===== src/rtl/tone_sequencer.sv =====
// Queued note player: buffers {duration, note} words and drives the buzzer mode
// input for an exact number of prescaler ticks per note, with an optional silent gap.
module tone_sequencer #(
    parameter int DEPTH     = 16,
    parameter int TICK_DIV  = 625000,
    parameter int GAP_TICKS = 1
) (
    input  logic                   clk_62p5mhz,
    input  logic                   reset,
    input  logic                   wr_en,
    input  logic [15:0]            wr_data,
    input  logic                   clr,
    output logic [7:0]             mode,
    output logic [$clog2(DEPTH):0] level,
    output logic                   full,
    output logic                   empty,
    output logic                   playing,
    output logic                   overflow
);

    localparam int AW       = $clog2(DEPTH);
    localparam int PW       = (TICK_DIV > 1) ? $clog2(TICK_DIV) : 1;
    localparam int GW       = (GAP_TICKS > 1) ? $clog2(GAP_TICKS + 1) : 1;
    localparam bit HAS_GAP  = (GAP_TICKS > 0);

    localparam logic [1:0] S_IDLE = 2'd0;
    localparam logic [1:0] S_LOAD = 2'd1;
    localparam logic [1:0] S_PLAY = 2'd2;
    localparam logic [1:0] S_GAP  = 2'd3;

    localparam logic [AW-1:0] PTR_ONE  = 1;
    localparam logic [AW:0]   LVL_ONE  = 1;
    localparam logic [AW:0]   LVL_FULL = DEPTH[AW:0];
    localparam logic [PW-1:0] PRESC_TOP = PW'(TICK_DIV - 1);
    localparam logic [GW-1:0] GAP_INIT = GW'(GAP_TICKS);
    localparam logic [GW-1:0] GAP_ONE  = 1;

    logic [15:0]   r_mem [DEPTH];
    logic [AW-1:0] r_wptr;
    logic [AW-1:0] r_rptr;
    logic [AW:0]   r_level;
    logic          r_overflow;
    logic [1:0]    r_state;
    logic [7:0]    r_mode;
    logic [7:0]    r_remain;
    logic [GW-1:0] r_gap;
    logic [PW-1:0] r_presc;

    logic          w_full;
    logic          w_empty;
    logic          w_push;
    logic          w_pop;
    logic          w_tick;
    logic [15:0]   w_head;
    logic [7:0]    w_dur;
    logic          w_note_end;
    logic          w_gap_end;
    logic          w_presc_zero;

    assign w_full       = (r_level == LVL_FULL);
    assign w_empty      = (r_level == '0);
    assign w_push       = wr_en && !w_full && !clr;
    assign w_pop        = (r_state == S_LOAD) && !w_empty;
    assign w_tick       = (r_presc == PRESC_TOP);
    assign w_head       = r_mem[r_rptr];
    assign w_dur        = (w_head[15:8] == 8'd0) ? 8'd1 : w_head[15:8];
    assign w_note_end   = (r_state == S_PLAY) && w_tick && (r_remain == 8'd1);
    assign w_gap_end    = (r_state == S_GAP) && w_tick && (r_gap == GAP_ONE);
    // Restart the prescaler whenever a timed interval begins so its length is exact.
    assign w_presc_zero = (r_state == S_LOAD) || (w_note_end && HAS_GAP);

    always_ff @(posedge clk_62p5mhz) begin
        if (w_push) begin
            r_mem[r_wptr] <= wr_data;
        end
    end

    always_ff @(posedge clk_62p5mhz) begin
        if (reset || clr) begin
            r_wptr     <= '0;
            r_rptr     <= '0;
            r_level    <= '0;
            r_overflow <= 1'b0;
        end else begin
            if (w_push) r_wptr <= r_wptr + PTR_ONE;
            if (w_pop)  r_rptr <= r_rptr + PTR_ONE;
            case ({w_push, w_pop})
                2'b10:   r_level <= r_level + LVL_ONE;
                2'b01:   r_level <= r_level - LVL_ONE;
                default: r_level <= r_level;
            endcase
            if (wr_en && w_full) r_overflow <= 1'b1;
        end
    end

    always_ff @(posedge clk_62p5mhz) begin
        if (reset || clr) begin
            r_presc <= '0;
        end else if (w_presc_zero || w_tick) begin
            r_presc <= '0;
        end else begin
            r_presc <= r_presc + PW'(1);
        end
    end

    always_ff @(posedge clk_62p5mhz) begin
        if (reset || clr) begin
            r_state  <= S_IDLE;
            r_mode   <= 8'd0;
            r_remain <= 8'd0;
            r_gap    <= '0;
        end else begin
            case (r_state)
                S_IDLE: begin
                    r_mode <= 8'd0;
                    if (!w_empty) r_state <= S_LOAD;
                end
                S_LOAD: begin
                    r_mode   <= w_head[7:0];
                    r_remain <= w_dur;
                    r_state  <= S_PLAY;
                end
                S_PLAY: begin
                    if (w_tick) r_remain <= r_remain - 8'd1;
                    if (w_note_end) begin
                        if (HAS_GAP) begin
                            r_mode  <= 8'd0;
                            r_gap   <= GAP_INIT;
                            r_state <= S_GAP;
                        end else if (!w_empty) begin
                            r_state <= S_LOAD;
                        end else begin
                            r_mode  <= 8'd0;
                            r_state <= S_IDLE;
                        end
                    end
                end
                S_GAP: begin
                    if (w_tick) r_gap <= r_gap - GAP_ONE;
                    if (w_gap_end) r_state <= w_empty ? S_IDLE : S_LOAD;
                end
                default: r_state <= S_IDLE;
            endcase
        end
    end

    assign mode     = r_mode;
    assign level    = r_level;
    assign full     = w_full;
    assign empty    = w_empty;
    assign playing  = (r_state != S_IDLE);
    assign overflow = r_overflow;

endmodule

===== config.mk =====
export PLATFORM = asap7
export DESIGN_NAME = tone_sequencer
export DESIGN_NICKNAME = d
export VERILOG_FILES = /design/src/rtl/tone_sequencer.sv
export SDC_FILE = /design/constraint.sdc
export NUM_CORES = 1
export LEC_CHECK = 0
export BUFFER_PORTS_ARGS = -buffer_cell BUFx2_ASAP7_75t_R
export CAP_MARGIN = 10
export CORE_MARGIN = 1
export CORE_UTILIZATION = 40
export CORNER = BC
export CTS_CLUSTER_DIAMETER = 50
export CTS_CLUSTER_SIZE = 10
export DETAILED_ROUTE_END_ITERATION = 8
export SYNTH_ARGS = -nofsm -noshare
export SYNTH_HDL_FRONTEND = slang
export SYNTH_SLANG_ARGS = --single-unit

===== constraint.sdc =====
# times in ps, capacitances in fF
create_clock -name clk_62p5mhz -period 770 [get_ports clk_62p5mhz]
set_input_delay 115.5 -clock clk_62p5mhz [delete_from_list [all_inputs] [get_ports clk_62p5mhz]]
set_output_delay 115.5 -clock clk_62p5mhz [all_outputs]
set_load 2 [all_outputs]

Yosys cells after proc, flatten, opt, wreduce, memory -nomap -nowiden
Memory sizes are Yosys's and may differ from the RTL's. A register that Yosys moved wholly into a read port is not among the register bits.
Cells that the tools add are included.
Storage, ports and cells
  bits in registers: 53
  bits in writable memories: 256
  memories kept: 1
  output and inout port bits: 17
  bits of input ports: 20
  logic and storage cells: 75
Operators by class
  reductions and logical operators: 27
  eq/ne operators: 13
  add/subtract/negate cells: 7
  multiplexer cells: 18
Memories
  r_mem: words 16, width 16, read ports 1, clocked after memory_dff 1, wr ports 1, RTL line 38  | logic [15:0] r_mem [DEPTH];
Operators with widths (number)
  8-bit 2-to-1 mux: 3
  8-bit case mux with 3 select lines: 1
  20-bit by 1-bit adder with 20-bit output (second input constant): 1
  20-bit == test (second input constant): 1
  8-bit case mux with 2 select lines: 1
  2-bit != test (second input constant): 5
  5-bit case mux with 2 select lines: 1
  4-bit by 1-bit adder with 4-bit output (second input constant): 2
  8-bit by 1-bit == test with 1-bit output (second input constant): 1
  1-bit logical AND: 8
  8-bit logical NOT: 1
  4-bit 2-to-1 mux: 2
  2-bit case mux with 4 select lines: 1
  2-bit nonzero test: 4
  8-bit by 1-bit subtractor with 8-bit output (second input constant): 1
  2-bit == test (second input constant): 3
  2-bit 2-to-1 mux: 3
  3-bit AND reduction: 2
  5-bit by 1-bit adder with 5-bit output (second input constant): 1
  5-bit == test (second input constant): 1
  5-bit logical NOT: 1
  1-bit 2-to-1 mux: 5
  5-bit by 1-bit subtractor with 5-bit output (second input constant): 1
  2-bit by 1-bit == test with 1-bit output (second input constant): 2
  8 further kinds: 13

Depth between registers and ports, before layout
Gate-level depths: netlist of run 1.
  depth in word-level cells: 6
  depth in mapped cells: 13

Worst setup path before layout of run 1
OpenSTA, ideal clock, no wires.
  path type: input to register
  from: in wr_en
  to: reg r_level[3] (netlist: level[3])
  stages: 11
  data required time: 755.0 ps
  setup slack: 433.7 ps
  arrival: 321.3 ps
  path through: INVx1 > NOR3x1 > BUFx2 > NOR2x1 > FAx1 > INVx1 > FAx1 > AND3x1 > AO21x1 > XNOR2x2 > AND2x2
On the way
  cells in the longest elaborated chain, start to end: 4
Ends and longest elaborated chain
  start, declared: RTL line 10  | input logic wr_en,
  1-bit logical AND (*) (2 in a row): RTL line 62  | assign w_push = wr_en && !w_full && !clr;
  2-bit by 1-bit == test with 1-bit output / 2-bit == test (equally long branches): RTL line 87  | case ({w_push, w_pop})
  5-bit case mux with 2 select lines / 2-bit nonzero test (equally long branches)
  end signal, assigned: RTL line 88  | 2'b10: r_level <= r_level + LVL_ONE;
  end signal, assigned: RTL line 89  | 2'b01: r_level <= r_level - LVL_ONE;
  end signal, assigned: RTL line 90  | default: r_level <= r_level;
  end, declared: RTL line 41  | logic [AW:0] r_level;
Mark *: on every way between the ends. The rest lies on a longest branch, timed or not.
A chain may end at the register's enable or synchronous reset.

==> reports/qor.txt, run 1 <==
flip-flop and latch count after synthesis - 313
io pins - 37
TritonCTS buffer count - 37
worst slew pin tran - 358 ps
final wirelength - 4.16 mm
CP Launch Type - register
Post-Place Cells - 1759
CTS clk-pin slew, worst paths - 9 ps
grt peak-use layer - M2
M4 GRT Util - 1.70%
pwr dens - 6650 mW/mm2
Initial DRT Pass Iterations - 4
Nets - 1652
DRT antenna net count - 0
Placed Area - 208 um2
WL per Instance - 2.30 um
post-synthesis sequential area ratio - 43.7%
Fill cells - 2509
DP Wirelength - 2.45 mm
die area - 618 um2
Hold Violations, Final - 0
Area Growth Syn to Fin - 5.57%
H-Tree Depth - 2
crit path time final - 463 ps
Clock Sinks - 313
outcome - finished with violations
syn nets - 1696
initial drt markers - 338
clk_skew - 7.53 ps
Vias - 13600
hold_buf cts - 0
GRT Total Usage - 8.13%
Finished Cell Area - 221 um2
Final Cycle Share - 60.2%
Yosys top cell by area - DFFHQNx1
synth warn - 1
synth top area cells - DFFHQNx1 (44%), AO21x1 (11%), NOR2x1 (11%), OA211x2 (7.4%), NAND2x1 (7.1%)
ys flop type - DFFHQNx1
Crit path required time - 825 ps
top-count cell post-synth - DFFHQNx1
DRC Markers - 0
Pins Over Slew Limit - 43
first-pass GRT wire length - 6.40 mm
Setup violations, final - 0
Max-Cap Viols - 0
GR Util M3 - 15.8%
I/O Buffers - 36
CP Capture Type - register
Async SR Flop Fraction - 0%
RSZ-0062 raised after global routing - no
Core Area - 517 um2
Max Freq - 2160 MHz
CTS resizes - 0
site row count - 84
CTS max path bufs - 3
post-synthesis cell area - 209 um2
via-per-instance ratio - 7.50
n_diodes - 0
Avg Cell Area, Syn - 0.125 um2
Placer Congestion - 0.544
endpoint arrival time on the critical path - 519 ps
final core utilization - 42.7%
share of cells above drive strength 1 - 20.2%
setup slack, reg-to-reg - 307 ps
Layout Cells excl Fill - 1807
CTS tree - built
vias in the first global route - 11900
HP Class - register to register
Post-synth top cells - DFFHQNx1 (313), AO21x1 (271), NOR2x1 (254)
root buffer cell - BUFx8
DIE WIDTH - 24.9 um
worst vdd ir - 2510 uV
GR Overflow Total - 0
Synth cell types - 33
postcts setup bufs - 0
share of the synthesized area in the top cell type - 43.7%
Cells after Synth - 1674
Crit Path Class - register to register
violated checks - max-slew violations
Worst slew margin - -11.8%
Pleak - 150 nW
crit path max fanout - 127
Starting Density - 40.4%
Die H - 24.9 um
setup TNS - 0 ps
pin count of the biggest net entering global routing - 128
Clock Latency Late Sink - 71 ps
GR Layer Usage M2 - 20.4%
state kept, by name, summed over array words and instances (netlist names), named ones only:
register	cells
r_mem	256
r_presc	20
mode	8
r_remain	8
level	5
r_rptr	4
r_wptr	4
r_state	2
overflow	1
r_gap	1
cell usage in the layout (no fill, tap or decap), types with 2 or more instances in the layout:
| cell type | n |
|---|---|
| FAx1 | 2 |
| OR4x2 | 3 |
| AND4x1 | 7 |
| AOI21x1 | 3 |
| NOR3x1 | 2 |
| OR3x1 | 42 |
| BUFx2 | 43 |
| XOR2x2 | 5 |
| AND2x2 | 21 |
| AO32x1 | 3 |
| OAI21x1 | 7 |
| NOR2x2 | 2 |
| OA33x2 | 14 |
| OR5x1 | 2 |
| DFFHQNx3 | 2 |
| XNOR2x2 | 4 |
| OR4x1 | 3 |
| OR3x4 | 2 |
| AND5x1 | 2 |
| OR2x2 | 8 |
| NAND2x1 | 170 |
| OR2x4 | 4 |
| OA21x2 | 41 |
| DFFHQNx1 | 311 |
| AND3x1 | 63 |
| OA211x2 | 132 |
| BUFx6f | 2 |
| BUFx16f | 34 |
| BUFx8 | 5 |
| INVx1 | 164 |
| BUFx3 | 5 |
| NOR2x1 | 254 |
| AO21x1 | 271 |
critical path, cell delays in order, from the launching register on:
cell,delay [ps]
DFFHQNx3,82
BUFx6f,43
OA211x2,95
OA33x2,33
NAND2x1,17
AND4x1,24
AND4x1,23
OA21x2,16
metrics by stage:
step,power [W],setup WS (ps),hold WS (ps)
final,0.00147,307,43.8
after global routing,0.00150,314,45.7
after CTS,0.00147,391,44.2
after detailed placement,0.000780,347,43.8
after global placement,0.000779,352,43.4
after floorplan,0.000766,434,42.3
area by class of cell:
type	count	area (um2)	share of cell area (%)
multi-input combinational	1071	101	45.9
sequential	313	91.3	41.4
clock buffer	46	12.3	5.57
inverter	164	7.17	3.25
tap	168	4.90	2.22
timing repair buffer	43	3.35	1.52
clock inverter	2	0.262	0.119
cell families (layout without fill, tap and decap cells):
| group | after synthesis | in the layout | share of synthesized area [%] |
|---|---|---|---|
| adders and majority gates | 2 | 2 | 0.195 |
| AOI/OAI and AO/OA | 472 | 472 | 22.5 |
| and+or+nand+nor | 587 | 587 | 25.0 |
| xor gates and xnor gates | 10 | 10 | 0.775 |
| DFF | 313 | 313 | 43.7 |
| buffers and inverters | 290 | 255 | 7.85 |
worst paths after layout:
check | startpoint | to | cells past startpoint
hold / removal | r_presc[18] | r_presc[18] | 1
setup / recovery | register | r_remain[0] | 7
hold reg to reg | r_presc[18] | r_presc[18] | 1
setup reg to reg | register | r_remain[0] | 7
report_power, final:
group	leakage [nW]	switching, W	internal, W
Clock	12.4	0.000258	0.000443
Sequential	43.0	0.0000174	0.000650
Combinational	94.2	0.0000444	0.0000519
Total	150	0.000320	0.00115
per-layer routing:
layer,routed length (um),part of all wire [%],vias to the layer above
M7,0,0,-
M6,0,0,0
M5,80,1.9,0
M4,304,7.3,71
M3,1920,46,574
M2,1860,45,7460
M1,-,-,5450
(Power assumes the default switching activity.)
==> run 2: changes to the inputs <==
==> constraint.sdc (replaced) <==
# times in ps, capacitances in fF
create_clock -name clk_62p5mhz -period 465 [get_ports clk_62p5mhz]
set_input_delay 69.75 -clock clk_62p5mhz [delete_from_list [all_inputs] [get_ports clk_62p5mhz]]
set_output_delay 69.75 -clock clk_62p5mhz [all_outputs]
set_load 2 [all_outputs]
==> run 2 against run 1 <==
Against the previous run: the run now ends clean; global-route usage up 0.30 points; cell area up 0.46%; register-to-register slack worse by 190 ps; count of clock-buffer cells in the layout down 4; sequential share of layout area down 0.19 points; die area unchanged; combinational power up 66%; flip-flop and latch count unchanged; non-clock buffer count up 17; first-iteration DRC count down 8.3%; final cell count up 0.77%; critical endpoint is now r_mem[7][0].
==> reports/qor.txt, run 2 (synthesis results as in run 1) <==
outcome - finished clean (was finished with violations)
CP Launch Type - register (unchanged)
endpoint arrival time on the critical path - 405 ps (was 519 ps)
RSZ-0062 raised after global routing - no (unchanged)
Vias - 13600 (about the same)
worst slew pin tran - 252 ps (was 358 ps)
n_diodes - 0 (unchanged)
Layout Cells excl Fill - 1821 (was 1807)
Starting Density - 40.4% (unchanged)
clk_skew - 7.24 ps (was 7.53 ps)
final core utilization - 42.9% (was 42.7%)
pin count of the biggest net entering global routing - 96 (was 128)
first-pass GRT wire length - 6.60 mm (was 6.40 mm)
GR Layer Usage M2 - 20.7% (was 20.4%)
CP Capture Type - register (unchanged)
Most flops, register - r_mem (unchanged)
WL per Instance - 2.37 um (was 2.30 um)
Crit path required time - 520 ps (was 825 ps)
CTS max path bufs - 3 (unchanged)
initial drt markers - 310 (was 338)
Die H - 24.9 um (unchanged)
Hold Violations, Final - 0 (unchanged)
root buffer cell - BUFx8 (unchanged)
final wirelength - 4.32 mm (was 4.16 mm)
crit path buf inv count - 1 (unchanged)
TritonCTS buffer count - 37 (unchanged)
Post-Place Cells - 1776 (was 1759)
die area - 618 um2 (unchanged)
worst path cell trace - AND4x1, AND2x2, NOR3x1, AND3x1, AND3x1, BUFx6f, NOR2x1, AO21x1 (was BUFx6f, OA211x2, OA33x2, NAND2x1, AND4x1, AND4x1, OA21x2)
H-Tree Depth - 2 (unchanged)
Crit Path Class - register to register (unchanged)
Setup violations, final - 0 (unchanged)
commonest non-fill, non-tap cell in the layout - DFFHQNx1 (unchanged)
GR Overflow Total - 0 (unchanged)
Placer Congestion - 0.547 (was 0.544)
crit path time final - 349 ps (was 463 ps)
share of cells above drive strength 1 - 20.9% (was 20.2%)
Core Area - 517 um2 (unchanged)
worst vdd ir - 2970 uV (was 2510 uV)
DP Wirelength - 2.70 mm (was 2.45 mm)
site row count - 84 (unchanged)
Top Registers - r_mem (256), r_presc (20) (unchanged)
DIE WIDTH - 24.9 um (unchanged)
CTS resizes - 0 (unchanged)
Max-Cap Viols - 0 (unchanged)
postcts setup bufs - 0 (unchanged)
hold_buf cts - 0 (unchanged)
Clock Latency Late Sink - 70 ps (was 71 ps)
Pleak - 151 nW (was 150 nW)
most frequent cells in the layout - DFFHQNx1 (311), AO21x1 (271), NOR2x1 (254) (unchanged)
setup TNS - 0 ps (unchanged)
GRT Total Usage - 8.43% (was 8.13%)
Area Growth Syn to Fin - 6.06% (was 5.57%)
CTS clk-pin slew, worst paths - 8 ps (was 9 ps)
pwr dens - 10800 mW/mm2 (was 6650 mW/mm2)
Final Cycle Share - 75.1% (was 60.2%)
M4 GRT Util - 2.02% (was 1.70%)
DRT antenna net count - 0 (unchanged)
Initial DRT Pass Iterations - 4 (unchanged)
Pwr Total - 0.00238 W (was 0.00147 W)
CTS tree - built (unchanged)
number of flip-flops in the largest register - 256 (unchanged)
most frequent CP cell - AND3x1 (was AND4x1)
I/O Buffers - 36 (unchanged)
crit-path max cell delay - 62 ps (was 95 ps)
GR Util M3 - 16.6% (was 15.8%)
crit path max fanout - 20 (was 127)
via-per-instance ratio - 7.44 (was 7.50)
io pins - 37 (unchanged)
Worst slew margin - 21.3% (was -11.8%)
Max Freq - 2860 MHz (was 2160 MHz)
Pins Over Slew Limit - 0 (was 43)
HP Class - input port to register (was register to register)
DRC Markers - 0 (unchanged)
Clock Sinks - 313 (unchanged)
delay-heaviest family, CP - simple AND/OR/NAND/NOR gates (was compound AO/OA/AOI/OAI gates)
critical path's slowest cell - AND3x1 (was OA211x2)
grt peak-use layer - M2 (unchanged)
vias in the first global route - 12200 (was 11900)
Nets - 1669 (was 1652)
-- run 2: path summary, 6_finish.rpt --
| kind | to | cells after the start | start | slack (ps) |
|---|---|---|---|---|
| setup / recovery | r_mem[7][0] | 8 | level[3] | 116 |
| hold reg to reg | r_presc[18] | 1 | r_presc[18] | 44 |
| setup reg to reg | r_mem[7][0] | 8 | level[3] | 116 |
| hold / removal | overflow | 3 | wr_en | 28 |
-- run 2: final cells by class --
class | instances | area (um2)
multi-input combinational | 1071 | 101
clock buffer | 42 | 11.5
clock inverter | 3 | 0.408
tap | 168 | 4.90
inverter | 164 | 7.17
fill | 2526 | 295
sequential | 313 | 91.3
timing repair buffer | 60 | 5.02
-- run 2: per-stage QoR --
stage               setup WS (ps)  cell area [um2]  hold slack, ps
floorplan                     158              209            42.3
detailed placement            118              210            44.0
finish                        116              222            28.1
global route                  106              222            24.6
global placement              119              210            43.2
CTS                           123              222            24.1
-- run 2: per-layer routing --
metal | routed length, um | up-vias
M1 | - | 5481
M2 | 1900 | 7449
M3 | 2020 | 557
M4 | 303 | 65
M5 | 97 | 0
M6 | 0 | 0
M7 | 0 | -
-- run 2: worst register-to-register path, delay by kind of cell, from the launching register on --
kind | cells | stage delay [ps]
buf+inv | 1 | 35
flops | 1 | 47
compound gates | 1 | 13
simple gates | 6 | 242
-- run 2: report_power, final --
group          switching, W  internal [W]
combinational     0.0000740     0.0000860
sequential        0.0000288       0.00108
clock              0.000425      0.000693
==> run 3: changes to the inputs <==
==> constraint.sdc (replaced) <==
# times in ps, capacitances in fF
create_clock -name clk_62p5mhz -period 300 [get_ports clk_62p5mhz]
set_input_delay 45 -clock clk_62p5mhz [delete_from_list [all_inputs] [get_ports clk_62p5mhz]]
set_output_delay 45 -clock clk_62p5mhz [all_outputs]
set_load 2 [all_outputs]
==> run 3 against run 2 <==
Against the previous run: sequential power is 54% higher; count of clock-buffer cells in the layout increased by 4; final cell count up 2.0%; clock skew fell by 0.48 ps; critical path depth shrank 2; clock power increased by 61%; utilization increased by 0.77 points; hold slack got worse by 25 ps; fmax grew 17%; setup slack got worse by 120 ps; die area unchanged; largest cell class unchanged; largest power group unchanged.
==> reports/qor.txt, run 3 (synthesis results as in run 1) <==
pin count of the biggest net entering global routing - 85 (was 96)
Layout Cells excl Fill - 1857 (was 1821)
Max Freq - 3340 MHz (was 2860 MHz)
commonest non-fill, non-tap cell in the layout - DFFHQNx1 (unchanged)
M4 WL post-DR - 313 um (was 303 um)
Hold Violations, Final - 0 (unchanged)
io pins - 37 (unchanged)
DRT M2 WL - 1.94 mm (was 1.90 mm)
dpl ws - 19.3 ps (was 118 ps)
H-Tree Depth - 2 (unchanged)
HP Class - input port to register (unchanged)
Starting Density - 40.4% (unchanged)
cells on worst reg2reg path - 6 (was 8)
DRT antenna net count - 0 (unchanged)
DRC Markers - 0 (unchanged)
TritonCTS buffer count - 37 (unchanged)
Top Registers - r_mem (256), r_presc (20) (unchanged)
Hold Path Depth - 3 (unchanged)
setup TNS - 0 ps (unchanged)
wire length on M3 - 2.05 mm (was 2.02 mm)
Initial DRT Pass Iterations - 4 (unchanged)
Most flops, register - r_mem (unchanged)
WL per Instance - 2.36 um (was 2.37 um)
site row count - 84 (unchanged)
worst slew pin tran - 255 ps (was 252 ps)
final wirelength - 4.38 mm (was 4.32 mm)
GR Overflow Total - 0 (unchanged)
Nets - 1702 (was 1669)
Pleak - 156 nW (was 151 nW)
Final Cycle Share - 99.7% (was 75.1%)
setup slack after layout - 0.810 ps (was 116 ps)
via-per-instance ratio - 7.48 (was 7.44)
worst vdd ir - 5570 uV (was 2970 uV)
CTS max path bufs - 3 (unchanged)
most frequent CP cell - OA21x2 (was AND3x1)
DP Wirelength - 2.82 mm (was 2.70 mm)
Area Growth Syn to Fin - 7.97% (was 6.06%)
outcome - finished clean (unchanged)
Crit Path Class - register to register (unchanged)
clk_skew - 6.76 ps (was 7.24 ps)
Vias - 13900 (was 13600)
setup slack, reg-to-reg - 0.8 ps (was 116 ps)
Crit path required time - 361 ps (was 520 ps)
hold_buf cts - 0 (unchanged)
Hold EP - overflow (unchanged)
die area - 618 um2 (unchanged)
initial drt markers - 328 (was 310)
pwr dens - 16700 mW/mm2 (was 10800 mW/mm2)
crit path time final - 299 ps (was 349 ps)
Worst slew margin - 20.3% (was 21.3%)
vias in the first global route - 12400 (was 12200)
Max-Cap Viols - 0 (unchanged)
number of flip-flops in the largest register - 256 (unchanged)
Clock Sinks - 313 (unchanged)
endpoint arrival time on the critical path - 360 ps (was 405 ps)
I/O Buffers - 36 (unchanged)
Placer Congestion - 0.579 (was 0.547)
CP Launch Type - register (unchanged)
Die H - 24.9 um (unchanged)
Placed Area - 213 um2 (was 210 um2)
Pwr Total - 0.00377 W (was 0.00238 W)
n_diodes - 0 (unchanged)
Core Area - 517 um2 (unchanged)
crit-path max cell delay - 62 ps (about the same)
most frequent cells in the layout - DFFHQNx1 (311), AO21x1 (271), NOR2x1 (253) (was DFFHQNx1 (311), AO21x1 (271), NOR2x1 (254))
Pins Over Slew Limit - 0 (unchanged)
Clock Latency Late Sink - 70 ps (about the same)
critical path's slowest cell - OA211x2 (was AND3x1)
Finished Cell Area - 226 um2 (was 222 um2)
Setup violations, final - 0 (unchanged)
postcts setup bufs - 0 (unchanged)
CTS tree - built (unchanged)
RSZ-0062 raised after global routing - no (unchanged)
Post-Place Cells - 1809 (was 1776)
reg2reg end - mode[5] (was r_mem[7][0])
worst path cell trace - BUFx6f, OA211x2, OR3x1, AND3x1, OA21x2, OA21x2 (was AND4x1, AND2x2, NOR3x1, AND3x1, AND3x1, BUFx6f, NOR2x1, AO21x1)
DIE WIDTH - 24.9 um (unchanged)
hold_sp - wr_en (unchanged)
CTS resizes - 0 (unchanged)
GRT Total Usage - 8.53% (was 8.43%)
CP Capture Type - register (unchanged)
crit path max fanout - 84 (was 20)
CTS clk-pin slew, worst paths - 9 ps (was 8 ps)
root buffer cell - BUFx8 (unchanged)
share of cells above drive strength 1 - 22.6% (was 20.9%)
first-pass GRT wire length - 6.68 mm (was 6.60 mm)
## run 3: cell count changes in the layout (fill, tap and decap cells not counted)
cell,previous run,this run
NOR2x1,254,253
INVx8,2,1
BUFx2,41,43
BUFx16f,32,34
NOR2x2,2,3
BUFx6f,5,12
BUFx3,19,45
## run 3: worst max path at each step
| stage | slack, ps | depth (start not counted) | endpoint | start |
|---|---|---|---|---|
| 2_1_floorplan | 0.3 | 13 | level[3] | level[3] |
| 3_3_place_gp | 22 | 12 | level[3] | level[3] |
| 3_5_place_dp | 19 | 12 | level[3] | level[3] |
| 4_1_cts | 23 | 12 | level[3] | level[3] |
| 5_1_grt | 12 | 6 | mode[5] | register |
| 6_report | 0.8 | 6 | mode[5] | register |
## run 3: worst max-delay path, delay by kind of cell, from the launching register on
family	cells	cell delay [ps]
compound gates	3	96
buf+inv	1	25
flops	1	56
simple gates	2	34
## run 3: area by class of cell
cell class                 count  area [um2]
inverter                     164        7.17
clock buffer                  46        12.3
clock inverter                 2       0.262
multi-input combinational   1071         101
timing repair buffer          93        8.31
tap                          168        4.90
sequential                   313        91.3
fill                        2512         291
## run 3: per-stage QoR
stage          utilization [%]  hold WS [ps]
6_report                  43.6          3.45
5_1_grt                   43.6          1.78
4_1_cts                   43.6        0.0226
3_5_place_dp              41.2          43.9
3_3_place_gp              41.2          43.5
2_1_floorplan                -          42.3
## run 3: power breakdown
| part | internal [W] | leakage, nW | switching (W) |
|---|---|---|---|
| registers | 0.00167 | 43.0 | 0.0000442 |
| logic | 0.000136 | 101 | 0.000114 |
| clock network | 0.00114 | 12.4 | 0.000665 |
## run 3: layer usage
layer | global-route usage [%] | part of all wire (%) | vias to the layer above
M5 | 1.62 | 1.7 | 0
M4 | 1.67 | 7.2 | 73
M2 | 21.3 | 44 | 7703
M7 | 0 | 0 | -
M3 | 16.9 | 47 | 556
M6 | 0 | 0 | 0
M1 | - | - | 5550
